File: src/rtl/usb_fifo_test_seq.sv
// Pattern traffic generator/checker driving the USBCtrl slave-FIFO write and read burst handshakes.
// One Start runs a write burst, a checked read burst, or a write-then-read loopback.
module usb_fifo_test_seq #(
   parameter int unsigned     DW        = 16,
   parameter int unsigned     CW        = 10,
   parameter int unsigned     TO_W      = 16,
   parameter logic [DW-1:0]   LFSR_TAPS = 16'hB400
) (
   input  logic            CLK,
   input  logic            RST,
   input  logic            Start,
   input  logic [1:0]      Mode,
   input  logic [1:0]      PatSel,
   input  logic [DW-1:0]   Seed,
   input  logic [CW-1:0]   Count,
   input  logic [TO_W-1:0] TimeoutLim,
   output logic            WEnable,
   output logic [CW-1:0]   WCnt,
   output logic [DW-1:0]   Send,
   input  logic            WTake,
   input  logic            WDone,
   output logic            REnable,
   output logic [CW-1:0]   RCnt,
   input  logic [DW-1:0]   Receive,
   input  logic            RReady,
   output logic [DW-1:0]   RcvOut,
   output logic            Busy,
   output logic            Done,
   output logic [CW-1:0]   ErrCnt,
   output logic [CW-1:0]   FirstErrIdx,
   output logic            Timeout,
   output logic            ShortW
);

   typedef enum logic [2:0] {IDLE, W_RUN, W_WAIT, R_RUN, FIN} state_t;

   state_t          state_q, state_d;
   logic            loop_q, loop_d;
   logic [1:0]      pat_q, pat_d;
   logic [DW-1:0]   seed_q, seed_d;
   logic [CW-1:0]   count_q, count_d;
   logic [TO_W-1:0] tolim_q, tolim_d;
   logic [DW-1:0]   gen_q, gen_d;
   logic [CW-1:0]   taken_q, taken_d;
   logic [CW-1:0]   idx_q, idx_d;
   logic [TO_W-1:0] idle_q, idle_d;
   logic            wen_q, wen_d;
   logic            ren_q, ren_d;
   logic [CW-1:0]   wcnt_q, wcnt_d;
   logic [CW-1:0]   rcnt_q, rcnt_d;
   logic [DW-1:0]   rcv_q, rcv_d;
   logic            busy_q, busy_d;
   logic            done_q, done_d;
   logic [CW-1:0]   err_q, err_d;
   logic [CW-1:0]   ferr_q, ferr_d;
   logic            tmo_q, tmo_d;
   logic            shortw_q, shortw_d;

   logic            evt;
   logic            tmo_hit;
   logic            go_fin;
   logic            go_read;
   logic [TO_W-1:0] idle_inc;
   logic [CW-1:0]   taken_nx;
   logic [CW-1:0]   idx_nx;

   function automatic logic [DW-1:0] gen_step(input logic [DW-1:0] g, input logic [1:0] p);
      logic [DW-1:0] r;
      case (p)
         2'd0:    r = g + DW'(1);
         2'd1:    r = g;
         2'd2:    r = (g >> 1) ^ (g[0] ? LFSR_TAPS : '0);
         default: r = {g[DW-2:0], g[DW-1]};
      endcase
      return r;
   endfunction

   // LFSR and walking-one would lock up on an all-zero seed
   function automatic logic [DW-1:0] fix_seed(input logic [DW-1:0] s, input logic [1:0] p);
      return (p[1] && (s == '0)) ? DW'(1) : s;
   endfunction

   always_comb begin
      state_d  = state_q;
      loop_d   = loop_q;
      pat_d    = pat_q;
      seed_d   = seed_q;
      count_d  = count_q;
      tolim_d  = tolim_q;
      gen_d    = gen_q;
      taken_d  = taken_q;
      idx_d    = idx_q;
      idle_d   = '0;
      wen_d    = wen_q;
      ren_d    = ren_q;
      wcnt_d   = wcnt_q;
      rcnt_d   = rcnt_q;
      rcv_d    = rcv_q;
      busy_d   = busy_q;
      done_d   = 1'b0;
      err_d    = err_q;
      ferr_d   = ferr_q;
      tmo_d    = tmo_q;
      shortw_d = shortw_q;
      go_fin   = 1'b0;
      go_read  = 1'b0;

      evt      = WTake | RReady | WDone;
      idle_inc = idle_q + TO_W'(1);
      tmo_hit  = (tolim_q != '0) && !evt && (idle_inc == tolim_q);
      taken_nx = taken_q + CW'(WTake);
      idx_nx   = idx_q + CW'(1);

      case (state_q)
         IDLE, FIN: begin
            if (state_q == FIN) state_d = IDLE;
            if (Start) begin
               loop_d   = (Mode == 2'd2);
               pat_d    = PatSel;
               seed_d   = fix_seed(Seed, PatSel);
               gen_d    = fix_seed(Seed, PatSel);
               count_d  = Count;
               tolim_d  = TimeoutLim;
               err_d    = '0;
               ferr_d   = '0;
               tmo_d    = 1'b0;
               shortw_d = 1'b0;
               taken_d  = '0;
               idx_d    = '0;
               busy_d   = 1'b1;
               if (Count == '0) begin
                  go_fin = 1'b1;
               end else if (Mode == 2'd1) begin
                  state_d = R_RUN;
                  ren_d   = 1'b1;
                  rcnt_d  = Count;
               end else begin
                  state_d = W_RUN;
                  wen_d   = 1'b1;
                  wcnt_d  = Count;
               end
            end
         end
         W_RUN: begin
            idle_d = evt ? '0 : idle_inc;
            if (WTake) begin
               gen_d   = gen_step(gen_q, pat_q);
               taken_d = taken_nx;
            end
            // A take in the same cycle as WDone still counts toward completion
            if (WDone) begin
               shortw_d = shortw_q | (taken_nx != count_q);
               go_read  = loop_q;
               go_fin   = !loop_q;
            end else if (taken_nx == count_q) begin
               state_d = W_WAIT;
               idle_d  = '0;
            end else if (tmo_hit) begin
               tmo_d  = 1'b1;
               go_fin = 1'b1;
            end
         end
         W_WAIT: begin
            idle_d = evt ? '0 : idle_inc;
            if (WDone) begin
               go_read = loop_q;
               go_fin  = !loop_q;
            end else if (tmo_hit) begin
               tmo_d  = 1'b1;
               go_fin = 1'b1;
            end
         end
         R_RUN: begin
            idle_d = evt ? '0 : idle_inc;
            if (RReady) begin
               rcv_d = Receive;
               gen_d = gen_step(gen_q, pat_q);
               idx_d = idx_nx;
               if (Receive != gen_q) begin
                  if (err_q != '1) err_d = err_q + CW'(1);
                  if (err_q == '0) ferr_d = idx_q;
               end
               if (idx_nx == count_q) go_fin = 1'b1;
            end else if (tmo_hit) begin
               tmo_d  = 1'b1;
               go_fin = 1'b1;
            end
         end
         default: state_d = IDLE;
      endcase

      if (go_read) begin
         state_d = R_RUN;
         wen_d   = 1'b0;
         ren_d   = 1'b1;
         rcnt_d  = count_q;
         gen_d   = seed_q;
         idx_d   = '0;
         idle_d  = '0;
      end
      if (go_fin) begin
         state_d = FIN;
         wen_d   = 1'b0;
         ren_d   = 1'b0;
         wcnt_d  = '0;
         rcnt_d  = '0;
         busy_d  = 1'b0;
         done_d  = 1'b1;
      end
   end

   always_ff @(posedge CLK or negedge RST) begin
      if (!RST) begin
         state_q  <= IDLE;
         loop_q   <= 1'b0;
         pat_q    <= '0;
         seed_q   <= '0;
         count_q  <= '0;
         tolim_q  <= '0;
         gen_q    <= '0;
         taken_q  <= '0;
         idx_q    <= '0;
         idle_q   <= '0;
         wen_q    <= 1'b0;
         ren_q    <= 1'b0;
         wcnt_q   <= '0;
         rcnt_q   <= '0;
         rcv_q    <= '0;
         busy_q   <= 1'b0;
         done_q   <= 1'b0;
         err_q    <= '0;
         ferr_q   <= '0;
         tmo_q    <= 1'b0;
         shortw_q <= 1'b0;
      end else begin
         state_q  <= state_d;
         loop_q   <= loop_d;
         pat_q    <= pat_d;
         seed_q   <= seed_d;
         count_q  <= count_d;
         tolim_q  <= tolim_d;
         gen_q    <= gen_d;
         taken_q  <= taken_d;
         idx_q    <= idx_d;
         idle_q   <= idle_d;
         wen_q    <= wen_d;
         ren_q    <= ren_d;
         wcnt_q   <= wcnt_d;
         rcnt_q   <= rcnt_d;
         rcv_q    <= rcv_d;
         busy_q   <= busy_d;
         done_q   <= done_d;
         err_q    <= err_d;
         ferr_q   <= ferr_d;
         tmo_q    <= tmo_d;
         shortw_q <= shortw_d;
      end
   end

   assign WEnable     = wen_q;
   assign WCnt        = wcnt_q;
   assign Send        = gen_q;
   assign REnable     = ren_q;
   assign RCnt        = rcnt_q;
   assign RcvOut      = rcv_q;
   assign Busy        = busy_q;
   assign Done        = done_q;
   assign ErrCnt      = err_q;
   assign FirstErrIdx = ferr_q;
   assign Timeout     = tmo_q;
   assign ShortW      = shortw_q;

endmodule

File: config.mk
export PLATFORM = ihp-sg13g2
export DESIGN_NAME = usb_fifo_test_seq
export DESIGN_NICKNAME = d
export VERILOG_FILES = /design/src/rtl/usb_fifo_test_seq.sv
export SDC_FILE = /design/constraint.sdc
export NUM_CORES = 1
export LEC_CHECK = 0
export BUFFER_PORTS_ARGS = -buffer_cell sg13g2_buf_2
export CORE_MARGIN = 17
export CORE_UTILIZATION = 47
export CTS_CLUSTER_SIZE = 6
export DETAILED_ROUTE_END_ITERATION = 12
export PLACE_DENSITY = 0.68
export SLEW_MARGIN = 10
export SYNTH_ARGS = -nofsm -noshare
export SYNTH_HDL_FRONTEND = slang
export SYNTH_SLANG_ARGS = --single-unit
File: constraint.sdc
create_clock -name CLK -period 1.95 [get_ports CLK]
set_clock_uncertainty 0.05 [all_clocks]
set_input_delay 0.2925 -clock CLK [delete_from_list [all_inputs] [get_ports CLK]]
set_output_delay 0.2925 -clock CLK [all_outputs]
set_load 0.01 [all_outputs]
File: ihp-sg13g2_excerpts/config.mk
# From ihp-sg13g2/config.mk (excerpt)
# A value set with ?= is a default, which the design's own settings replace.
export DONT_USE_CELLS += \
sg13g2_lgcp_1 \
sg13g2_sighold \
sg13g2_slgcp_1 \
sg13g2_dfrbp_2
export IO_PLACER_V ?= Metal2
export IO_PLACER_H ?= Metal3
export CORE_MARGIN ?= 17.5
export PLACE_DENSITY ?= 0.65
export MIN_ROUTING_LAYER    ?= Metal2
export MAX_ROUTING_LAYER    ?= Metal5
File: ihp-sg13g2_excerpts/tech.lef
# From ihp-sg13g2/lef/sg13g2_tech.lef (excerpt)
LAYER Metal1
  TYPE ROUTING ;
  DIRECTION HORIZONTAL ;
  PITCH 0.42 ;
  WIDTH 0.16 ;
END Metal1
LAYER Metal2
  TYPE ROUTING ;
  DIRECTION VERTICAL ;
  PITCH 0.48 ;
  WIDTH 0.20 ;
END Metal2
LAYER Metal3
  TYPE ROUTING ;
  DIRECTION HORIZONTAL ;
  PITCH 0.42 ;
  WIDTH 0.20 ;
END Metal3
LAYER Metal4
  TYPE ROUTING ;
  DIRECTION VERTICAL ;
  PITCH 0.48 ;
  WIDTH 0.20 ;
END Metal4
LAYER Metal5
  TYPE ROUTING ;
  DIRECTION HORIZONTAL ;
  PITCH 0.42 ;
  WIDTH 0.20 ;
END Metal5
# From ihp-sg13g2/lef/sg13g2_stdcell.lef (excerpt)
SITE CoreSite
  CLASS CORE ;
  SIZE 0.48 BY 3.78 ;
END CoreSite
File: ihp-sg13g2_excerpts/setRC.tcl
# From ihp-sg13g2/setRC.tcl (excerpt)
# Resistance in kohm and capacitance in pF, per um of wire. Final timing uses extracted values instead.
set_layer_rc -layer Metal2 -resistance 2.53519E-03 -capacitance 1.69121E-04
set_layer_rc -layer Metal3 -resistance 1.54329E-03 -capacitance 1.82832E-04
set_layer_rc -layer Metal4 -resistance 6.31424E-04 -capacitance 1.66454E-04
set_layer_rc -layer Metal5 -resistance 6.84051E-04 -capacitance 8.57431E-05
set_wire_rc -signal -resistance 2.07259E-03 -capacitance 1.73072E-04
set_wire_rc -clock -resistance 2.48603E-03 -capacitance 1.44812E-04
File: ihp-sg13g2_excerpts/cells.lib
/* Parts of the Liberty data used for synthesis and timing (excerpt, values as in the source). It
   holds, for a selection of cell families, the type with the most total area after synthesis (run
   1). Some cells of the worst setup path after layout (run 1) are included. Some of that path's
   arcs have their delay table, with only the index points near the path's slews and loads. Other
   cells, attributes and tables are omitted. */
/* ihp-sg13g2/lib/sg13g2_stdcell_typ_1p20V_25C.lib */
library (sg13g2_stdcell_typ_1p20V_25C) {
  delay_model : table_lookup;
  capacitive_load_unit (1,pf);
  leakage_power_unit : "1pW";
  time_unit : "1ns";
  voltage_unit : "1V";
  input_threshold_pct_fall : 50;
  input_threshold_pct_rise : 50;
  nom_temperature : 25;
  nom_voltage : 1.2;
  output_threshold_pct_fall : 50;
  output_threshold_pct_rise : 50;
  slew_lower_threshold_pct_fall : 20;
  slew_lower_threshold_pct_rise : 20;
  slew_upper_threshold_pct_fall : 80;
  slew_upper_threshold_pct_rise : 80;
  operating_conditions (sg13g2_stdcell_typ_1p20V_25C) {
    process : 1;
    temperature : 25;
    voltage : 1.2;
  }
  lu_table_template (TIMING_DELAY_7x7ds1) {
    variable_1 : input_net_transition;
    variable_2 : total_output_net_capacitance;
  }
  cell (sg13g2_and2_2) {
    area : 10.8864;
    pin (X) {
      direction : "output";
      function : "(A*B)";
      max_capacitance : 0.6;
      timing () {
        related_pin : "A";
        timing_sense : positive_unate;
        timing_type : combinational;
        cell_rise (TIMING_DELAY_7x7ds1) {
          index_1 ("0.0186, 0.0966");
          index_2 ("0.001, 0.0468, 0.078, 0.1296");
          values ( \
            "0.0820807, 0.159907, 0.203916, 0.275894", \
            "0.118442, 0.19711, 0.241118, 0.313148" \
          );
        }
      }
    }
    pin (A) {
      direction : "input";
      capacitance : 0.00253864;
      rise_capacitance : 0.00254264;
      fall_capacitance : 0.00253463;
    }
    pin (B) {
      direction : "input";
      capacitance : 0.00255322;
      rise_capacitance : 0.00261141;
      fall_capacitance : 0.00249503;
    }
  }
  cell (sg13g2_buf_2) {
    area : 9.072;
    pin (X) {
      direction : "output";
      function : "A";
      max_capacitance : 0.6;
      timing () {
        related_pin : "A";
        timing_sense : positive_unate;
        timing_type : combinational;
        cell_rise (TIMING_DELAY_7x7ds1) {
          index_1 ("0.0966, 0.174");
          index_2 ("0.001, 0.0468, 0.078");
          values ( \
            "0.0935084, 0.164723, 0.20844", \
            "0.117733, 0.190429, 0.234213" \
          );
        }
      }
    }
    pin (A) {
      direction : "input";
      capacitance : 0.00261926;
      rise_capacitance : 0.002663;
      fall_capacitance : 0.00257552;
    }
  }
  cell (sg13g2_dfrbpq_1) {
    area : 48.9888;
    cell_leakage_power : 510.516;
    pin (Q) {
      direction : "output";
      function : "IQ";
      max_capacitance : 0.3;
      timing () {
        related_pin : "CLK";
        timing_sense : non_unate;
        timing_type : rising_edge;
        cell_rise (TIMING_DELAY_7x7ds1) {
          index_1 ("0.0186, 0.0966, 0.174");
          index_2 ("0.001, 0.0234");
          values ( \
            "0.156312, 0.221556", \
            "0.193883, 0.259702", \
            "0.219552, 0.28525" \
          );
        }
      }
    }
    pin (CLK) {
      direction : "input";
      capacitance : 0.00276968;
      rise_capacitance : 0.00296935;
      fall_capacitance : 0.00253673;
    }
    pin (D) {
      direction : "input";
      capacitance : 0.00141962;
      rise_capacitance : 0.00140953;
      fall_capacitance : 0.00142972;
    }
    pin (RESET_B) {
      direction : "input";
      capacitance : 0.00508666;
      rise_capacitance : 0.00509659;
      fall_capacitance : 0.00507838;
    }
    ff (IQ,IQN) {
      clear : "RESET_B'";
      clocked_on : "CLK";
      next_state : "D";
    }
  }
  cell (sg13g2_mux2_1) {
    area : 18.144;
    cell_leakage_power : 246.339;
    pin (X) {
      direction : "output";
      function : "(!S*A0)+(S*A1)";
      max_capacitance : 0.3;
    }
    pin (A0) {
      direction : "input";
      capacitance : 0.00278055;
      rise_capacitance : 0.00282301;
      fall_capacitance : 0.00273808;
    }
    pin (A1) {
      direction : "input";
      capacitance : 0.00288461;
      rise_capacitance : 0.0029269;
      fall_capacitance : 0.00284232;
    }
    pin (S) {
      direction : "input";
      capacitance : 0.00505031;
      rise_capacitance : 0.00509659;
      fall_capacitance : 0.00500403;
    }
  }
  cell (sg13g2_nand3_1) {
    area : 9.072;
    pin (Y) {
      direction : "output";
      function : "!(A*B*C)";
      max_capacitance : 0.3;
      timing () {
        related_pin : "A";
        timing_sense : negative_unate;
        timing_type : combinational;
        cell_rise (TIMING_DELAY_7x7ds1) {
          index_1 ("0.174, 0.3294");
          index_2 ("0.001, 0.0234");
          values ( \
            "0.0610425, 0.166523", \
            "0.0764684, 0.219743" \
          );
        }
      }
    }
    pin (A) {
      direction : "input";
      capacitance : 0.00287977;
      rise_capacitance : 0.00291574;
      fall_capacitance : 0.0028438;
    }
    pin (B) {
      direction : "input";
      capacitance : 0.00300949;
      rise_capacitance : 0.00311491;
      fall_capacitance : 0.00290407;
    }
    pin (C) {
      direction : "input";
      capacitance : 0.00297917;
      rise_capacitance : 0.00310025;
      fall_capacitance : 0.00285809;
    }
  }
  cell (sg13g2_nor4_1) {
    area : 10.8864;
    pin (Y) {
      direction : "output";
      function : "!(A+B+C+D)";
      max_capacitance : 0.3;
      timing () {
        related_pin : "D";
        timing_sense : negative_unate;
        timing_type : combinational;
        cell_rise (TIMING_DELAY_7x7ds1) {
          index_1 ("0.0186, 0.0966, 0.174");
          index_2 ("0.001, 0.0234, 0.039");
          values ( \
            "0.0712824, 0.340684, 0.524092", \
            "0.0957404, 0.36616, 0.550425", \
            "0.114737, 0.393262, 0.577371" \
          );
        }
      }
    }
    pin (A) {
      direction : "input";
      capacitance : 0.00298675;
      rise_capacitance : 0.0029524;
      fall_capacitance : 0.00302109;
    }
    pin (B) {
      direction : "input";
      capacitance : 0.003003;
      rise_capacitance : 0.00299387;
      fall_capacitance : 0.00301212;
    }
    pin (C) {
      direction : "input";
      capacitance : 0.00297233;
      rise_capacitance : 0.00298617;
      fall_capacitance : 0.00295848;
    }
    pin (D) {
      direction : "input";
      capacitance : 0.00283259;
      rise_capacitance : 0.00292446;
      fall_capacitance : 0.00274073;
    }
  }
  cell (sg13g2_o21ai_1) {
    area : 9.072;
    cell_leakage_power : 126.64;
    pin (Y) {
      direction : "output";
      function : "!((A1+A2)*B1)";
      max_capacitance : 0.3;
    }
    pin (A1) {
      direction : "input";
      capacitance : 0.00337155;
      rise_capacitance : 0.00346418;
      fall_capacitance : 0.00327892;
    }
    pin (A2) {
      direction : "input";
      capacitance : 0.0033406;
      rise_capacitance : 0.00352754;
      fall_capacitance : 0.00315366;
    }
    pin (B1) {
      direction : "input";
      capacitance : 0.00320963;
      rise_capacitance : 0.00329962;
      fall_capacitance : 0.00311964;
    }
  }
  cell (sg13g2_xor2_1) {
    area : 14.5152;
    pin (X) {
      direction : "output";
      function : "(A^B)";
      max_capacitance : 0.3;
      timing () {
        related_pin : "B";
        timing_sense : non_unate;
        timing_type : combinational;
        cell_rise (TIMING_DELAY_7x7ds1) {
          index_1 ("0.0186, 0.0966");
          index_2 ("0.001, 0.0234, 0.039");
          values ( \
            "0.0503842, 0.183117, 0.273298", \
            "0.0767082, 0.215298, 0.305925" \
          );
        }
      }
    }
    pin (A) {
      direction : "input";
      capacitance : 0.00574527;
      rise_capacitance : 0.00581365;
      fall_capacitance : 0.00567688;
    }
    pin (B) {
      direction : "input";
      capacitance : 0.00513561;
      rise_capacitance : 0.00521677;
      fall_capacitance : 0.00505445;
    }
  }
}
### The excerpt's cells in the synthesized netlist (run 1)

Instances and area
* dfrbpq_1: number 162, area 7936.2 µm²
* mux2_1: number 78, area 1415.2 µm²
* o21ai_1: number 113, area 1025.1 µm²
* nand3_1: number 40, area 362.9 µm²
* xor2_1: number 23, area 333.8 µm²
* nor4_1: number 19, area 206.8 µm²
* buf_2: number 22, area 199.6 µm²
* types not in the excerpt (32): number 598, area 5863.5 µm²
* all cells: number 1055, area 17343.2 µm²

### Slew, load and delay along the final worst setup path (run 1)

Extracted parasitics: loads include the wires, and delays are computed at the effective capacitance, not at the whole load.

* kind: flip-flop to flip-flop
* launch clock arrival: 0.3716 ns

Arc by arc
* dfrbpq_1: arc CLK -> Q, edges rise -> rise, wire delay to the input 0.0000 ns, input slew 0.0267 ns, fanout 3, output load 0.0102 pF, arc delay 0.1870 ns, output arrival 0.5586 ns
* buf_1: arc A -> X, edges rise -> rise, wire delay to the input 0.0000 ns, input slew 0.0508 ns, fanout 5, output load 0.0286 pF, arc delay 0.1437 ns, output arrival 0.7024 ns
* nand2_1: arc B -> Y, edges rise -> fall, wire delay to the input 0.0000 ns, input slew 0.1225 ns, fanout 1, output load 0.0056 pF, arc delay 0.0873 ns, output arrival 0.7897 ns
* xor2_1: arc B -> X, edges fall -> rise, wire delay to the input 0.0000 ns, input slew 0.0536 ns, fanout 2, output load 0.0187 pF, arc delay 0.1692 ns, output arrival 0.9589 ns
* xnor2_1: arc B -> Y, edges rise -> fall, wire delay to the input 0.0003 ns, input slew 0.1779 ns, fanout 1, output load 0.0039 pF, arc delay 0.0999 ns, output arrival 1.0590 ns
* nor4_1: arc D -> Y, edges fall -> rise, wire delay to the input 0.0000 ns, input slew 0.0509 ns, fanout 1, output load 0.0134 pF, arc delay 0.2307 ns, output arrival 1.2898 ns
* nand4_1: arc B -> Y, edges rise -> fall, wire delay to the input 0.0003 ns, input slew 0.2736 ns, fanout 2, output load 0.0119 pF, arc delay 0.2371 ns, output arrival 1.5272 ns
* nand3_1: arc A -> Y, edges fall -> rise, wire delay to the input 0.0002 ns, input slew 0.1858 ns, fanout 2, output load 0.0072 pF, arc delay 0.0922 ns, output arrival 1.6196 ns
* and2_2: arc A -> X, edges rise -> rise, wire delay to the input 0.0000 ns, input slew 0.0717 ns, fanout 8, output load 0.0574 pF, arc delay 0.1991 ns, output arrival 1.8187 ns
* buf_2: arc A -> X, edges rise -> rise, wire delay to the input 0.0020 ns, input slew 0.1272 ns, fanout 3, output load 0.0131 pF, arc delay 0.1220 ns, output arrival 1.9428 ns
* o21ai_1: arc A1 -> Y, edges rise -> fall, wire delay to the input 0.0002 ns, input slew 0.0411 ns, fanout 1, output load 0.0027 pF, arc delay 0.0617 ns, output arrival 2.0046 ns

* data arrival time: 2.0047 ns
* required time: 2.1442 ns
* setup slack: 0.1396 ns

==> results.json, run 1 <==
{
  "hold_viol_final": 0,
  "gp_congestion": 0.5566,
  "routed_wl_um": 35990,
  "die_h_um": 226.1,
  "grt_usage_pct": 9.321,
  "finalCriticalPeriod_ns": 1.810,
  "clkTransAtPathRegs_ns": 0.03,
  "ant_nets": 0,
  "wl_per_cell_um": 28.23,
  "arrival_ns": 2.00,
  "clock_latency_ns": 0.37,
  "netSwitchingPower_uw": 4020,
  "grt.overflow.total": 0,
  "rsz0062_at_grt": "false",
  "io_pins": 146,
  "drtIter0Drc": 459,
  "reg2regPathDepth": 10,
  "holdBufCountCts": 0,
  "hold_depth": 2,
  "finalMaxSlewViolations": 0,
  "finalCritPeriodShare_pct": 92.84,
  "pwr-share-clk_pct": 24.5,
  "dieWidth_um": 226.1,
  "violations": "fanout limit",
  "syn_inst": 1055,
  "final_cell_mix": "162 x dfrbpq_1, 155 x buf_2, 121 x buf_1",
  "dpl_cell_area_um2": 18430,
  "initial_core_util_pct": 47.91,
  "antenna_cells": 0,
  "fin_area_um2": 19980,
  "antenna_found_initial": 0,
  "end_kind": "flip-flop",
  "netlist_area_um2": 17340,
  "hpwl_um": 28110,
  "synth_area_leaders": "dfrbpq_1 46%, mux2_1 8.2%, o21ai_1 5.9%",
  "cts_buffers": 49,
  "synth_top_area_cell": "dfrbpq_1",
  "worst_pin_slew_ns": 0.3310,
  "setup_violations": 0,
  "vias": 8085,
  "layout_commonest_cell": "dfrbpq_1",
  "grt_max_degree": 17,
  "p_sw_share_pct": 27.66,
  "drv_fanout": 1,
  "p_int_uw": 10510,
  "power_density_nw_per_um2": 727.4,
  "hold_class": "primary input to flip-flop",
  "ir_drop_mv": 14.00,
  "setup_tns_ns": 0,
  "viasPerCell": 6.341,
  "firstDrtPassIters": 4,
  "startpoint_type": "flip-flop",
  "design.core.area_um2": 36200,
  "num_rows": 50,
  "synth_top_area_share_pct": 45.76,
  "maxSlewHeadroom_pct": 86.80,
  "taps": 0,
  "p_leak_uw": 1.137,
  "die_area_um2": 51120,
  "pwr-share-comb_pct": 29.2,
  "clkSinkCount": 162,
  "synthToLayoutAreaGrowth_pct": 15.21,
  "ys_seq_elements": 162,
  "avgSynthCellArea_um2": 16.44,
  "seqPwrFrac_pct": 46.2,
  "ctsHtreeMaxLevel": 5,
  "grt_pass1_vias": 8321,
  "ctsRootBufferMaster": "buf_8",
  "worstPathRequired_ns": 2.14,
  "fin_nets": 1343,
  "drive_above_1_share_pct": 17.33,
  "drcViolationCount": 0,
  "drv_cap": 0,
  "synthDistinctLibCells": 39,
  "cts_tree": "built",
  "io_buffers": 145,
  "synth_nets": 1123,
  "cts.path.max_buffers": 3,
  "status": "finished, violations left",
  "ys_warn_count": 1,
  "crit_fanout": 8,
  "setup.worst_path.class": "flip-flop to flip-flop",
  "max_freq_mhz": 552.4,
  "yosysSeqAreaShare_pct": 45.76,
  "grt_pass1_wl_um": 56380
}
==> critical path, cell delays in order (launching register included) <==
cell and delay [ns]:
dfrbpq_1 0.19, buf_1 0.14, nand2_1 0.09, xor2_1 0.17
xnor2_1 0.10, nor4_1 0.23, nand4_1 0.24, nand3_1 0.09
and2_2 0.20, buf_2 0.12, o21ai_1 0.06
==> logic make-up (layout without fill, tap and decap cells) <==
kind of cell           Yosys count  in the layout  synth area share, %
AND/OR/NAND/NOR                375            375                19.38
AO/OA/AOI/OAI                  211            211                11.68
flip-flops                     162            162                45.76
multiplexers                    79             79                8.275
XOR/XNOR                        79             79                6.612
buffers and inverters          149            369                8.296
==> stage by stage <==
step	std cells	utilization (%)	hold WS, ns	total power (uW)	worst slack [ns]
finish	1275	55.20	0.05830	14530	0.1396
global route	1275	55.20	0.01578	15290	0.009420
CTS	1272	55.12	0.03624	14580	0.07466
detailed placement	1221	50.93	0.2325	10990	-0.01113
global placement	1221	50.93	0.2258	10910	0.06255
floorplan	1055	-	0.2134	9785	0.2893
==> timing repair <==
action | 4_1_cts | 5_1_grt
pin swaps | 0 | 5
setup buffers | 0 | 3
gates resized for setup | 1 | 4
endpoints found under the setup margin | 7 | 20
==> sequential cells by signal, summed over array words and instances (netlist names), 2 cells and up <==
| signal | count |
|---|---|
| seed_q | 16 |
| count_q | 10 |
| state_q | 3 |
| idx_q | 10 |
| FirstErrIdx | 10 |
| taken_q | 10 |
| idle_q | 16 |
| pat_q | 2 |
| ErrCnt | 10 |
| Send | 16 |
| WCnt | 10 |
| tolim_q | 16 |
| RcvOut | 16 |
| RCnt | 10 |
==> layout make-up <==
cell class / count / area [um^2]
clock buffers: 49 / 1504
clock inverters: 2 / 10.89
fillers: 1978 / 16220
inverters: 39 / 214.1
multi-input cells: 744 / 7971
flip-flops and latches: 162 / 7936
repair buffers: 279 / 2346
==> synth_stat cells, drive strengths merged <==
library cell	number
or2	8
nand3b	6
or4	2
and4	7
inv	39
and2	18
nand4	24
or3	6
and3	8
nor2b	23
a22oi	16
mux2	79
nand2b	16
nor4	22
dlygate4sd2	1
nor2	77
a221oi	12
a21oi	65
nand3	40
o21ai	113
a21o	5
buf	109
xor2	23
nor3	24
nand2	94
xnor2	56
dfrbpq	162
==> final timing paths <==
| path | startpoint | to | slack, ns |
|---|---|---|---|
| worst max-delay path | idle_q[0]$_DFF_PN0_ | RCnt[3]$_DFFE_PN0P_ | 0.14 |
| worst min-delay path | TimeoutLim[1] | tolim_q[1]$_DFFE_PN0P_ | 0.06 |
| worst max register to register | idle_q[0]$_DFF_PN0_ | RCnt[3]$_DFFE_PN0P_ | 0.14 |
| worst min register to register | Timeout$_DFFE_PN0P_ | Timeout$_DFFE_PN0P_ | 0.24 |
| max in group asynchronous | RST | FirstErrIdx[7]$_DFFE_PN0P_ | 1.07 |
| min in group asynchronous | RST | RCnt[7]$_DFFE_PN0P_ | 0.25 |
==> power by group through the flow <==
stage          clock network, uW  registers (uW)  logic (uW)
2_1_floorplan                  0            6470        3310
3_3_place_gp                   0            6750        4150
3_5_place_dp                   0            6760        4230
4_1_cts                     3600            6730        4250
5_1_grt                     3760            6840        4690
6_report                    3560            6720        4250
==> per-layer routing <==
layer	up-vias	global-route usage (%)	routed length, um
Metal1	4184	-	-
Metal2	3702	22.59	18350
Metal3	197	15.17	16400
Metal4	2	0.3423	1229
Metal5	-	0	1
(Power assumes the default switching activity.)
==> inputs of run 2 (changes only) <==
--- a/config.mk
+++ b/config.mk
@@ -7,10 +7,9 @@
 export LEC_CHECK = 0
 export BUFFER_PORTS_ARGS = -buffer_cell sg13g2_buf_2
 export CORE_MARGIN = 17
-export CORE_UTILIZATION = 47
+export CORE_UTILIZATION = 35
 export CTS_CLUSTER_SIZE = 6
 export DETAILED_ROUTE_END_ITERATION = 12
-export PLACE_DENSITY = 0.68
 export SLEW_MARGIN = 10
 export SYNTH_ARGS = -nofsm -noshare
 export SYNTH_HDL_FRONTEND = slang
==> results.json, run 2 (synthesis results as in run 1) <==
{
  "vias": 8094,
  "arrival_ns": 2.06,
  "gp_congestion": 0.5346,
  "die_h_um": 256.6,
  "hold_viol_final": 0,
  "final_cell_mix": "158 x dfrbpq_1, 156 x buf_2, 126 x buf_1",
  "finalCriticalPeriod_ns": 1.865,
  "initial_core_util_pct": 35.60,
  "clock_latency_ns": 0.38,
  "ant_nets": 0,
  "ctsHtreeMaxLevel": 5,
  "viasPerCell": 6.299,
  "p_leak_uw": 1.904,
  "firstDrtPassIters": 4,
  "r2r_end": "RCnt[6]$_DFFE_PN0P_",
  "power_density_nw_per_um2": 728.5,
  "startpoint_type": "flip-flop",
  "crit_fanout": 8,
  "cts_tree": "built",
  "whs_ns": 0.06622,
  "hold_class": "primary input to flip-flop",
  "grt.overflow.total": 0,
  "drtIter0Drc": 332,
  "fin_area_um2": 20110,
  "synthToLayoutAreaGrowth_pct": 15.94,
  "setup_violations": 0,
  "num_rows": 58,
  "r2r-start": "idle_q[3]$_DFF_PN0_",
  "die_area_um2": 65850,
  "finalCritPeriodShare_pct": 95.67,
  "dpl_cell_area_um2": 18460,
  "drv_cap": 0,
  "crit_start": "idle_q[3]$_DFF_PN0_",
  "maxSlewHeadroom_pct": 87.53,
  "reg2reg_setup_slack_ns": 0.08,
  "reg2regPathDepth": 11,
  "antenna_cells": 0,
  "crit_end": "RCnt[6]$_DFFE_PN0P_",
  "grt_usage_pct": 7.540,
  "layout_commonest_cell": "dfrbpq_1",
  "grt_pass1_vias": 8297,
  "drv_fanout": 1,
  "cts_buffers": 49,
  "io_buffers": 145,
  "status": "finished, violations left",
  "io_pins": 146,
  "design.core.area_um2": 48720,
  "cts.path.max_buffers": 3,
  "routed_wl_um": 38010,
  "grt_max_degree": 17,
  "ir_drop_mv": 16.01,
  "antenna_found_initial": 0,
  "drcViolationCount": 0,
  "clkSinkCount": 162,
  "rsz0062_at_grt": "true",
  "clkTransAtPathRegs_ns": 0.03,
  "violations": "fanout limit",
  "finalMaxSlewViolations": 0,
  "fin_nets": 1353,
  "grt_pass1_wl_um": 58220,
  "wl_per_cell_um": 29.58,
  "taps": 0,
  "max_freq_mhz": 536.1,
  "ctsRootBufferMaster": "buf_8",
  "dieWidth_um": 256.6,
  "end_kind": "flip-flop",
  "post-route-util_pct": 41.27,
  "worst_pin_slew_ns": 0.3126,
  "worstPathRequired_ns": 2.15,
  "setup.worst_path.class": "flip-flop to flip-flop",
  "hpwl_um": 29360,
  "drive_above_1_share_pct": 17.82,
  "fillCellCount": 3003
}
==> run 2: changes by cell type in the layout (fill, tap and decap cells not counted) <==
cell,change
nor2b_1,-1
dlygate4sd3_1,+2
dfrbpq_2,+4
nor2b_2,+1
buf_4,+1
buf_8,+1
buf_1,+5
dfrbpq_1,-4
buf_2,+1
==> run 2: power by group <==
| part | total [uW] | internal (uW) | switching [uW] |
|---|---|---|---|
| combinational | 4350 | 2100 | 2240 |
| sequential | 6720 | 6020 | 707 |
| clock | 3580 | 2440 | 1140 |
| total | 14700 | 10600 | 4090 |
==> run 2: through the flow <==
stage / setup slack [ns] / total power, uW / TNS, ns / instances
final: 0.08452 / 14650 / 0 / 1285
after global routing: -0.02446 / 15410 / -0.1839 / 1285
after CTS: 0.03245 / 14660 / 0 / 1274
after detailed placement: -0.008966 / 11040 / -0.02173 / 1222
after global placement: 0.05827 / 10950 / 0 / 1222
after floorplan: 0.2893 / 9785 / 0 / 1055
==> run 2: area by class of cell <==
cell class | count | area, um^2 | area share [%]
Clock inverter | 2 | 10.89 | 0.05414
Timing Repair Buffer | 289 | 2462 | 12.24
Inverter | 39 | 214.1 | 1.065
Multi-Input combinational cell | 744 | 7974 | 39.66
Sequential cell | 162 | 7943 | 39.50
Clock buffer | 49 | 1504 | 7.480
==> run 2: per-layer routing <==
| layer | up-vias | routed length, um | GRT usage (%) |
|---|---|---|---|
| Metal1 | 4202 | - | - |
| Metal2 | 3730 | 19910 | 18.60 |
| Metal3 | 162 | 17030 | 11.99 |
| Metal4 | 0 | 1066 | 0.2427 |
| Metal5 | - | 0 | 0 |
==> run 2: worst min-delay path by stage <==
stage	startpoint	endpoint	slack, ns	cells after the start
floorplan	seed_q[0]$_DFFE_PN0P_	seed_q[0]$_DFFE_PN0P_	0.21	2
global placement	seed_q[0]$_DFFE_PN0P_	seed_q[0]$_DFFE_PN0P_	0.23	2
detailed placement	seed_q[0]$_DFFE_PN0P_	seed_q[0]$_DFFE_PN0P_	0.23	2
CTS	TimeoutLim[13]	tolim_q[13]$_DFFE_PN0P_	0.03	2
global route	Receive[12]	RcvOut[12]$_DFFE_PN0P_	0.003	2
finish	TimeoutLim[12]	tolim_q[12]$_DFFE_PN0P_	0.07	2
==> run 2: worst max-delay path, stage by stage, from the launching register on <==
cell and delay [ns]:
dfrbpq_2 0.22, nand4_1 0.13, buf_2 0.15, nor3_2 0.19, mux2_1 0.21, a22oi_1 0.11
nand4_1 0.18, nand3_1 0.12, and2_2 0.14, buf_8 0.09, buf_1 0.09, o21ai_1 0.07
==> run 2: what timing repair did <==
action                                  CTS  global route
gates cloned                              0             0
endpoints found under the setup margin    5            25
hold buffers                              0             2
gates resized for setup                   0            11
pin swaps                                 1             7
setup buffers                             1            10
endpoints found under the hold margin     0             2
==> inputs of run 3 (changes only) <==
--- a/config.mk
+++ b/config.mk
@@ -5,6 +5,7 @@
 export SDC_FILE = /design/constraint.sdc
 export NUM_CORES = 1
 export LEC_CHECK = 0
+export ABC_AREA = 1
 export BUFFER_PORTS_ARGS = -buffer_cell sg13g2_buf_2
 export CORE_MARGIN = 17
 export CORE_UTILIZATION = 35
==> results.json, run 3 <==
{
  "status": "finished, violations left",
  "violations": "fanout limit, setup timing",
  "post-place-ws_ns": -0.1481,
  "r2r-start": "idle_q[1]$_DFF_PN0_",
  "io_buffers": 145,
  "cts_buffers": 49,
  "synthMuxAreaShare_pct": 3.076,
  "antenna_found_initial": 0,
  "ys_warn_count": 1,
  "layout_commonest_cell": "buf_1",
  "ys_seq_elements": 162,
  "ctsRootBufferMaster": "buf_8",
  "arrival_ns": 2.30,
  "reg2reg_setup_slack_ns": -0.14,
  "initial_core_util_pct": 36.02,
  "avgSynthCellArea_um2": 15.20,
  "clkSinkCount": 162,
  "ant_nets": 0,
  "routed_wl_um": 36640,
  "dieWidth_um": 247.3,
  "drv_cap": 0,
  "vias": 8025,
  "synth_xor_area_share_pct": 5.651,
  "design.core.area_um2": 44210,
  "post-synth-top-count-cell": "nand2_1",
  "final_cell_mix": "195 x buf_1, 170 x nand2_1, 158 x dfrbpq_1, 158 x buf_2, 116 x inv_1",
  "cts_tree": "built",
  "hold_end": "ErrCnt[3]$_DFFE_PN0P_",
  "worstPathRequired_ns": 2.16,
  "startpoint_type": "flip-flop",
  "synthFlopType": "dfrbpq_1",
  "clock_latency_ns": 0.38,
  "die_h_um": 247.3,
  "yosys-top-cells-count": "176 x nand2_1, 162 x dfrbpq_1, 118 x inv_1, 97 x nor2_1, 77 x a21oi_1",
  "multi_input_area_um2": 7047,
  "grt_pass1_vias": 8523,
  "synth_nets": 1116,
  "finalMaxSlewViolations": 0,
  "grt_max_degree": 17,
  "fin_nets": 1494,
  "drcViolationCount": 0,
  "rsz0062_at_grt": "true",
  "finalCritPeriodShare_pct": 107.3,
  "hold_depth": 2,
  "clkTransAtPathRegs_ns": 0.03,
  "synthDistinctLibCells": 29,
  "worst_slack_ns": -0.1425,
  "cts.path.max_buffers": 3,
  "drv_fanout": 1,
  "min_from": "Start",
  "synthToLayoutAreaGrowth_pct": 27.45,
  "wl_per_cell_um": 25.70,
  "synth_top_area_share_pct": 49.84,
  "power_density_nw_per_um2": 690.4,
  "setup.worst_path.class": "flip-flop to flip-flop",
  "reg2regPathDepth": 24,
  "yosysSeqAreaShare_pct": 49.84,
  "netlist_area_um2": 15920,
  "synth_top_area_cell": "dfrbpq_1",
  "maxSlewHeadroom_pct": 86.52,
  "post-route-util_pct": 45.91,
  "yosys.area_share.simple_pct": 24.29,
  "ctsHtreeMaxLevel": 5,
  "viasPerCell": 5.628,
  "grt_usage_pct": 7.917,
  "grt_pass1_wl_um": 56690,
  "end_kind": "flip-flop",
  "io_pins": 146,
  "die_area_um2": 61160,
  "hold_class": "primary input to flip-flop",
  "fillCellCount": 2717,
  "seq_area_um2": 7943,
  "num_rows": 55,
  "setup_violations": 26,
  "ir_drop_mv": 16.35,
  "max_freq_mhz": 477.9,
  "taps": 0,
  "synth_area_leaders": "dfrbpq_1 50%, nand2_1 8.0%, nor2_1 4.4%",
  "grt.overflow.total": 0,
  "firstDrtPassIters": 4,
  "antenna_cells": 0,
  "finalCriticalPeriod_ns": 2.093,
  "hold_viol_final": 0,
  "drtIter0Drc": 398,
  "synth_comb_area_leader": "simple AND/OR/NAND/NOR gates",
  "gp_congestion": 0.5159,
  "syn_inst": 1048,
  "drive_above_1_share_pct": 22.44,
  "whs_ns": 0.04480,
  "crit_fanout": 8,
  "p_leak_uw": 1.605,
  "worst_pin_slew_ns": 0.3380,
  "r2r_end": "RCnt[8]$_DFFE_PN0P_",
  "synth_compound_area_share_pct": 10.49,
  "hpwl_um": 28650
}
## run 3: cell count changes in the layout (fill, tap and decap cells not counted), sizes merged, moves of 21 or more
cell	delta
buf	+78
inv	+82
mux2	-52
nor2	+25
o21ai	-43
nand3	+21
nand2	+136
## run 3: worst max-delay path: stages (launching register included)
cell and delay [ns]:
dfrbpq_2 0.20, buf_1 0.08, nand3_1 0.12, buf_1 0.11, nand2_1 0.05, nand2_1 0.07
nand2_1 0.05, nand2_1 0.07, nor2_1 0.08, nand3_1 0.10, nor2_2 0.07, nand2_1 0.06
nor2_1 0.07, nand3_1 0.07, nor2_1 0.07, nand2_1 0.05, nor2_1 0.06, nand3_1 0.12
nand2_2 0.06, nand2_2 0.06, nand2_2 0.07, nor2_2 0.07, buf_8 0.10, nand2_2 0.04
nand2_2 0.04
## run 3: worst max-delay path by stage
stage	endpoint	from	depth (start not counted)	slack, ns
after floorplan	RCnt[0]$_DFFE_PN0P_	WTake	18	-0.03
after global placement	WCnt[4]$_DFFE_PN0P_	WTake	23	-0.13
after detailed placement	WCnt[3]$_DFFE_PN0P_	WTake	23	-0.15
after CTS	RCnt[8]$_DFFE_PN0P_	idle_q[1]$_DFF_PN0_	21	-0.03
after global routing	RCnt[8]$_DFFE_PN0P_	idle_q[1]$_DFF_PN0_	21	-0.33
final	RCnt[8]$_DFFE_PN0P_	idle_q[1]$_DFF_PN0_	24	-0.14
## run 3: layout make-up
class	count	share of cell area, %
sequential	162	39.14
inverter	121	3.308
clock inverter	2	0.05364
multi-input combinational	725	34.72
timing repair buffer	367	15.37
clock buffer	49	7.411
## run 3: power by group
part / switching [uW] / internal [uW]
Sequential: 531 / 5950
Clock: 1140 / 2440
Combinational: 2260 / 1690
Total: 3930 / 10100
## run 3: kinds of logic (layout without fill, tap and decap cells)
logic type / after synthesis / after routing
AO/OA/AOI/OAI: 175 / 175
XOR/XNOR: 62 / 62
buffers and inverters: 161 / 539
flip-flops: 162 / 162
multiplexers: 27 / 27
AND/OR/NAND/NOR: 461 / 461
## run 3: repair_timing
action | in CTS | in global routing
endpoints found under the hold margin | 2 | 0
endpoints found under the setup margin | 26 | 77
setup buffers | 27 | 11
gates cloned | 0 | 0
hold buffers | 2 | 0
gates resized for setup | 15 | 35
pin swaps | 8 | 11
## run 3: metrics by stage
step / std cells / setup TNS, ns / total power [uW] / cell area [um^2]
2_1_floorplan: 1048 / -0.6971 / 8788 / 15930
3_3_place_gp: 1345 / -3.099 / 10310 / 18330
3_5_place_dp: 1345 / -3.873 / 10380 / 18330
4_1_cts: 1425 / -0.4455 / 14010 / 20130
5_1_grt: 1426 / -9.174 / 14780 / 20300
6_report: 1426 / -3.074 / 14010 / 20300
## run 3: routing by layer
layer / share of wire (%) / GRT usage, % / routed length (um) / up-vias
Metal1: - / - / - / 4301
Metal2: 51 / 18.57 / 18860 / 3598
Metal3: 47 / 13.57 / 17230 / 126
Metal4: 1.5 / 0 / 554 / 0
Metal5: 0 / 0 / 0 / -
